### src/rtl/breath_pkg.sv
// ============================================================================
// Module      : breath_pkg
// Description : Shared state type and default sizing for the breathing-LED
//               sequencer.
// Revision    : 1.0 - initial release
// ============================================================================
`default_nettype none

package breath_pkg;

    localparam int unsigned DEFAULT_PWM_W = 4;

    typedef enum logic [2:0] {
        ST_IDLE    = 3'd0,
        ST_RISE    = 3'd1,
        ST_HOLD_HI = 3'd2,
        ST_FALL    = 3'd3,
        ST_HOLD_LO = 3'd4
    } breath_state_t;

endpackage

`default_nettype wire

### src/rtl/breath_pwm_core.sv
// ============================================================================
// Module      : pwm_core
// Description : Free-running PWM counter with a registered duty compare and
//               a period-end strobe for the sequencer.
// Revision    : 1.0 - initial release
// ============================================================================
`default_nettype none

module pwm_core
    import breath_pkg::*;
#(
    parameter int unsigned PWM_W = DEFAULT_PWM_W
) (
    input  logic             clk,
    input  logic             rst,
    input  logic [PWM_W-1:0] duty,
    output logic             led,
    output logic             period_end
);

    logic [PWM_W-1:0] pcnt_q;
    logic             led_q;

    always_ff @(posedge clk or posedge rst) begin
        if (rst) begin
            pcnt_q <= '0;
            led_q  <= 1'b0;
        end else begin
            pcnt_q <= pcnt_q + PWM_W'(1);
            led_q  <= (duty > pcnt_q);
        end
    end

    assign period_end = (pcnt_q == {PWM_W{1'b1}});
    assign led        = led_q;

endmodule

`default_nettype wire

### src/rtl/breath_ctrl.sv
// ============================================================================
// Module      : breath_ctrl
// Description : Ramps PWM duty up/down on a step schedule; duty updates only
//               land on period boundaries. Macro BREATH_HOLD_EN adds dwell
//               states at peak and trough.
// Revision    : 1.0 - initial release
// ============================================================================
`default_nettype none

module breath_ctrl
    import breath_pkg::*;
#(
    parameter int unsigned PWM_W        = DEFAULT_PWM_W,
    parameter int unsigned STEP_PERIODS = 1024,
    parameter int unsigned HOLD_STEPS   = 64
) (
    input  logic             clk,
    input  logic             rst,
    input  logic             en,
    input  logic [PWM_W-1:0] max_duty,
    output logic             led,
    output logic [PWM_W-1:0] duty,
    output logic             busy,
    output logic             cycle_done
);

    localparam int unsigned SCNT_W = (STEP_PERIODS > 1) ? $clog2(STEP_PERIODS) : 1;

    breath_state_t     state_q, state_d;
    logic [PWM_W-1:0]  duty_q, duty_d;
    logic [SCNT_W-1:0] scnt_q, scnt_d;
    logic              cdone_q, cdone_d;
    logic              period_end;
    logic              step_tick;
    logic [PWM_W:0]    duty_inc;

    pwm_core #(
        .PWM_W (PWM_W)
    ) u_pwm (
        .clk        (clk),
        .rst        (rst),
        .duty       (duty_q),
        .led        (led),
        .period_end (period_end)
    );

    assign step_tick = period_end && (scnt_q == SCNT_W'(STEP_PERIODS - 1));
    assign duty_inc  = {1'b0, duty_q} + {{PWM_W{1'b0}}, 1'b1};

`ifdef BREATH_HOLD_EN
    localparam int unsigned HCNT_W = $clog2(HOLD_STEPS + 1);

    logic [HCNT_W-1:0] hcnt_q, hcnt_d;
    logic [HCNT_W:0]   hcnt_inc;
    logic              hold_done;

    assign hcnt_inc  = {1'b0, hcnt_q} + {{HCNT_W{1'b0}}, 1'b1};
    assign hold_done = (hcnt_inc >= (HCNT_W + 1)'(HOLD_STEPS));

    always_ff @(posedge clk or posedge rst) begin
        if (rst) begin
            hcnt_q <= '0;
        end else begin
            hcnt_q <= hcnt_d;
        end
    end
`else
    // Dwell length is meaningless without the hold states.
    if (HOLD_STEPS == 0) begin : g_hold_unused
    end
`endif

    always_comb begin
        scnt_d = scnt_q;
        if (state_q == ST_IDLE) begin
            scnt_d = '0;
        end else if (period_end) begin
            scnt_d = step_tick ? '0 : scnt_q + SCNT_W'(1);
        end
    end

    always_comb begin
        state_d = state_q;
        duty_d  = duty_q;
        cdone_d = 1'b0;
`ifdef BREATH_HOLD_EN
        hcnt_d  = hcnt_q;
`endif
        case (state_q)
            ST_IDLE: begin
                duty_d = '0;
                if (en) begin
                    state_d = ST_RISE;
                end
            end
            ST_RISE: begin
                if (step_tick) begin
                    if (!en) begin
                        state_d = ST_FALL;
                    end else if ({1'b0, max_duty} <= duty_inc) begin
                        // Also covers a peak lowered below the current duty.
                        duty_d = max_duty;
`ifdef BREATH_HOLD_EN
                        state_d = ST_HOLD_HI;
                        hcnt_d  = '0;
`else
                        state_d = ST_FALL;
`endif
                    end else begin
                        duty_d = duty_q + PWM_W'(1);
                    end
                end
            end
`ifdef BREATH_HOLD_EN
            ST_HOLD_HI: begin
                if (step_tick) begin
                    if (!en || hold_done) begin
                        state_d = ST_FALL;
                    end else begin
                        hcnt_d = hcnt_inc[HCNT_W-1:0];
                    end
                end
            end
            ST_HOLD_LO: begin
                if (step_tick) begin
                    if (!en) begin
                        state_d = ST_IDLE;
                    end else if (hold_done) begin
                        state_d = ST_RISE;
                    end else begin
                        hcnt_d = hcnt_inc[HCNT_W-1:0];
                    end
                end
            end
`endif
            ST_FALL: begin
                if (step_tick) begin
                    if (duty_q > PWM_W'(1)) begin
                        duty_d = duty_q - PWM_W'(1);
                    end else begin
                        duty_d  = '0;
                        cdone_d = 1'b1;
`ifdef BREATH_HOLD_EN
                        state_d = en ? ST_HOLD_LO : ST_IDLE;
                        hcnt_d  = '0;
`else
                        state_d = en ? ST_RISE : ST_IDLE;
`endif
                    end
                end
            end
            default: begin
                state_d = ST_IDLE;
                duty_d  = '0;
            end
        endcase
    end

    always_ff @(posedge clk or posedge rst) begin
        if (rst) begin
            state_q <= ST_IDLE;
            duty_q  <= '0;
            scnt_q  <= '0;
            cdone_q <= 1'b0;
        end else begin
            state_q <= state_d;
            duty_q  <= duty_d;
            scnt_q  <= scnt_d;
            cdone_q <= cdone_d;
        end
    end

    assign duty       = duty_q;
    assign busy       = (state_q != ST_IDLE);
    assign cycle_done = cdone_q;

endmodule

`default_nettype wire

### config.mk
export PLATFORM = asap7
export DESIGN_NAME = breath_ctrl
export DESIGN_NICKNAME = d
export VERILOG_FILES = /design/src/rtl/breath_pkg.sv /design/src/rtl/breath_pwm_core.sv /design/src/rtl/breath_ctrl.sv
export SDC_FILE = /design/constraint.sdc
export NUM_CORES = 1
export LEC_CHECK = 0
export BUFFER_PORTS_ARGS = -buffer_cell BUFx2_ASAP7_75t_R
export CORE_MARGIN = 1.2
export CORE_UTILIZATION = 59
export CORNER = TC
export CTS_CLUSTER_SIZE = 20
export DETAILED_ROUTE_END_ITERATION = 8
export PLACE_DENSITY = 0.81
export SLEW_MARGIN = 20
export SYNTH_ARGS = -nofsm -noshare
export SYNTH_HDL_FRONTEND = slang
export SYNTH_HIERARCHICAL = 1
export SYNTH_MINIMUM_KEEP_SIZE = 0
export SYNTH_SLANG_ARGS = --single-unit
### constraint.sdc
# times in ps, capacitances in fF
create_clock -name clk -period 390 [get_ports clk]
set_input_delay 19.5 -clock clk [delete_from_list [all_inputs] [get_ports clk]]
set_output_delay 19.5 -clock clk [all_outputs]
set_load 5 [all_outputs]
==> flow_metrics.tcl <==
set metrics [dict create \
    via_count 1473 \
    cts_tree "done" \
    hold_path_class "in2async" \
    async_reset_ff_share_pct 100.0 \
    period_needed_ps 362.5 \
    cts-htree-levels 1 \
    syn-cell-area_um2 20.84 \
    gp_congestion 0.4710 \
    cts_root_buf "BUFx2" \
    drive_above_1_share_pct 35.68 \
    leakage_nw 18.17 \
    cts.sinks 22 \
    synth_cells 153 \
    ir_drop_uv 4951 \
    cts_setup_buffers 0 \
    end_kind "flop" \
    synth_cell_types 32 \
    final-setup-viol-count 0 \
    grt_max_degree 18 \
    cellPowerDensity_mw_per_mm2 6379 \
    ff2ff_setup_slack_ps 28 \
    rows 21 \
    grtUsageTotal_pct 6.500 \
    pre_cts_ws_ps 32.95 \
    portBuffers 13 \
    arrival_ps 393 \
    dieArea_um2 69.59 \
    fmax_ghz 2.759 \
    tightest_slew_ps 141.7 \
    fin_skew_ps 4.031 \
    dpl.hpwl_um 269.6 \
    drv_cap 0 \
    mostFrequentLayoutCells "DFFASRHQNx1, TIEHIx1, BUFx2, INVx1, AND3x1" \
    grt_pass1_vias 1348 \
    rsz0062_at_grt "false" \
    wl_um 345 \
    drtPass1Iterations 4 \
    start_util_pct 62.43 \
    wl_m4_um 27 \
    grt_pass1_wl_um 589 \
    grt.overflow.total 0 \
    drcViolationCount 0 \
    insertion_delay_ps 46 \
    final_util_pct 70.90 \
    clockBufferDepth 2 \
    ctsResizeCount 0 \
    die_y_um 8.342 \
    numCtsBuffers 3 \
    ios 14 \
    layout.nets 194 \
    maxSlewViolCount 0 \
    synth.avg_cell_area_um2 0.1362 \
    ys_seq_area_share_pct 40.03 \
    critPathMaxFanout 5 \
    viasPerCell 6.489 \
    die_w_um 8.342 \
    wl_m2_um 122 \
    finalHoldViolations 0 \
    synth.ff_latch_count 22 \
    critPathLaunchType "flop" \
    worst_ep_required_time_ps 420 \
    postCtsHoldBufs 2 \
    setup_slack_ps 27.54 \
    yosys_warnings 33 \
    drtIter0Drc 53 \
    diodes 0 \
    synth-main-ff-cell "DFFASRHQNx1" \
    ant_nets 0 \
    coreArea_um2 33.37 \
    maxSlewHeadroom_pct 55.70 \
    syn_to_final_growth_pct 13.57 \
    path_clk_slew_ps 35 \
    wl_per_cell_um 1.520 \
    setup_tns_ps 0 \
    fin_cells 227 \
    post-route-period-util_pct 92.94 \
    dpl.cell_count 222 \
    crit_type "reg2reg" \
    timing.hold.ws_ps 5.290 \
    outcome "complete, no violations" \
    wl_m3_um 184 \
]
sequential cells by signal, summed over array words and instances (netlist names):
signal        count
u_pwm/pcnt_q      4
scnt_q           10
duty              4
cycle_done        1
state_q           2
u_pwm/led         1
final timing paths:
path,from,endpoint,cells after the start
max,u_pwm/pcnt_q[1],state_q[1],8
min,rst,u_pwm/pcnt_q[2],4
max reg2reg,u_pwm/pcnt_q[1],state_q[1],8
min reg2reg,u_pwm/pcnt_q[0],u_pwm/pcnt_q[0],1
max in group asynchronous,rst,cycle_done,3
min in group clk,en,state_q[1],3
where the power goes:
| part | internal, mW | switching [mW] |
|---|---|---|
| Clock | 0.00808 | 0.0188 |
| Combinational | 0.0307 | 0.0299 |
| Sequential | 0.0519 | 0.0116 |
| Total | 0.0907 | 0.0603 |
cells by family (layout without fill, tap and decap cells):
group,count (synthesis),after routing,synth area share [%]
buffers and inverters,25,37,7.068
other,2,22,0.4199
AND/OR/NAND/NOR,58,58,25.61
XOR/XNOR,6,6,4.619
AO/OA/AOI/OAI,38,38,20.99
adder cells (fa/ha/maj),2,2,1.260
flip-flops,22,22,40.03
critical path, stage by stage, from the launching register on:
cell and delay (ps):
DFFASRHQNx1 80, OR3x1 44, NOR2x1 22, INVx1 25
OR5x1 58, OR5x1 50, AO21x2 29, AOI211x1 17
AO21x1 19
stage by stage:
step / area (µm²) / power (mW)
finish: 23.66 / 0.1510
global route: 23.66 / 0.1568
CTS: 23.66 / 0.1510
detailed placement: 23.30 / 0.1250
global placement: 23.30 / 0.1241
floorplan: 21.71 / 0.1191
area by class of cell:
class                   instances  area, µm²
inverters                      18     0.8019
clock buffers                   3     0.2187
tie cells                      22     0.9623
repair buffers                 16      1.181
fillers                       177      9.710
multi-input cells             104      10.94
flip-flops and latches         22      8.340
well taps                      42      1.225
cells in the mapped netlist, types with 2 or more instances:
cell type / n / share of area (%)
DFFASRHQNx1: 22 / 40
INVx1: 17 / 3.6
AO221x1: 2 / 1.4
OR2x2: 8 / 3.4
NOR2x1: 8 / 3.4
AO22x1: 2 / 1.3
AND5x1: 2 / 1.1
BUFx2: 4 / 1.4
AND2x2: 9 / 3.8
TIEHIx1: 2 / 0.42
OR5x1: 2 / 1.1
XOR2x2: 3 / 2.3
AO21x1: 7 / 2.9
AOI21x1: 2 / 1.1
OR3x1: 8 / 3.4
OAI21x1: 4 / 2.2
BUFx6f: 2 / 1.4
NAND2x1: 7 / 2.9
OA211x2: 8 / 4.5
XNOR2x2: 3 / 2.3
OA21x2: 9 / 4.4
AND3x1: 11 / 4.6
MAJx2: 2 / 1.3
metal layers:
metal,global-route usage (%),part of all wire [%]
M4,1.620,7.8
M2,13.95,35
M3,14.27,53
M6,0,0
M5,1.618,2.9
M7,0,0
No activity file was read; power rests on OpenSTA's default activity.
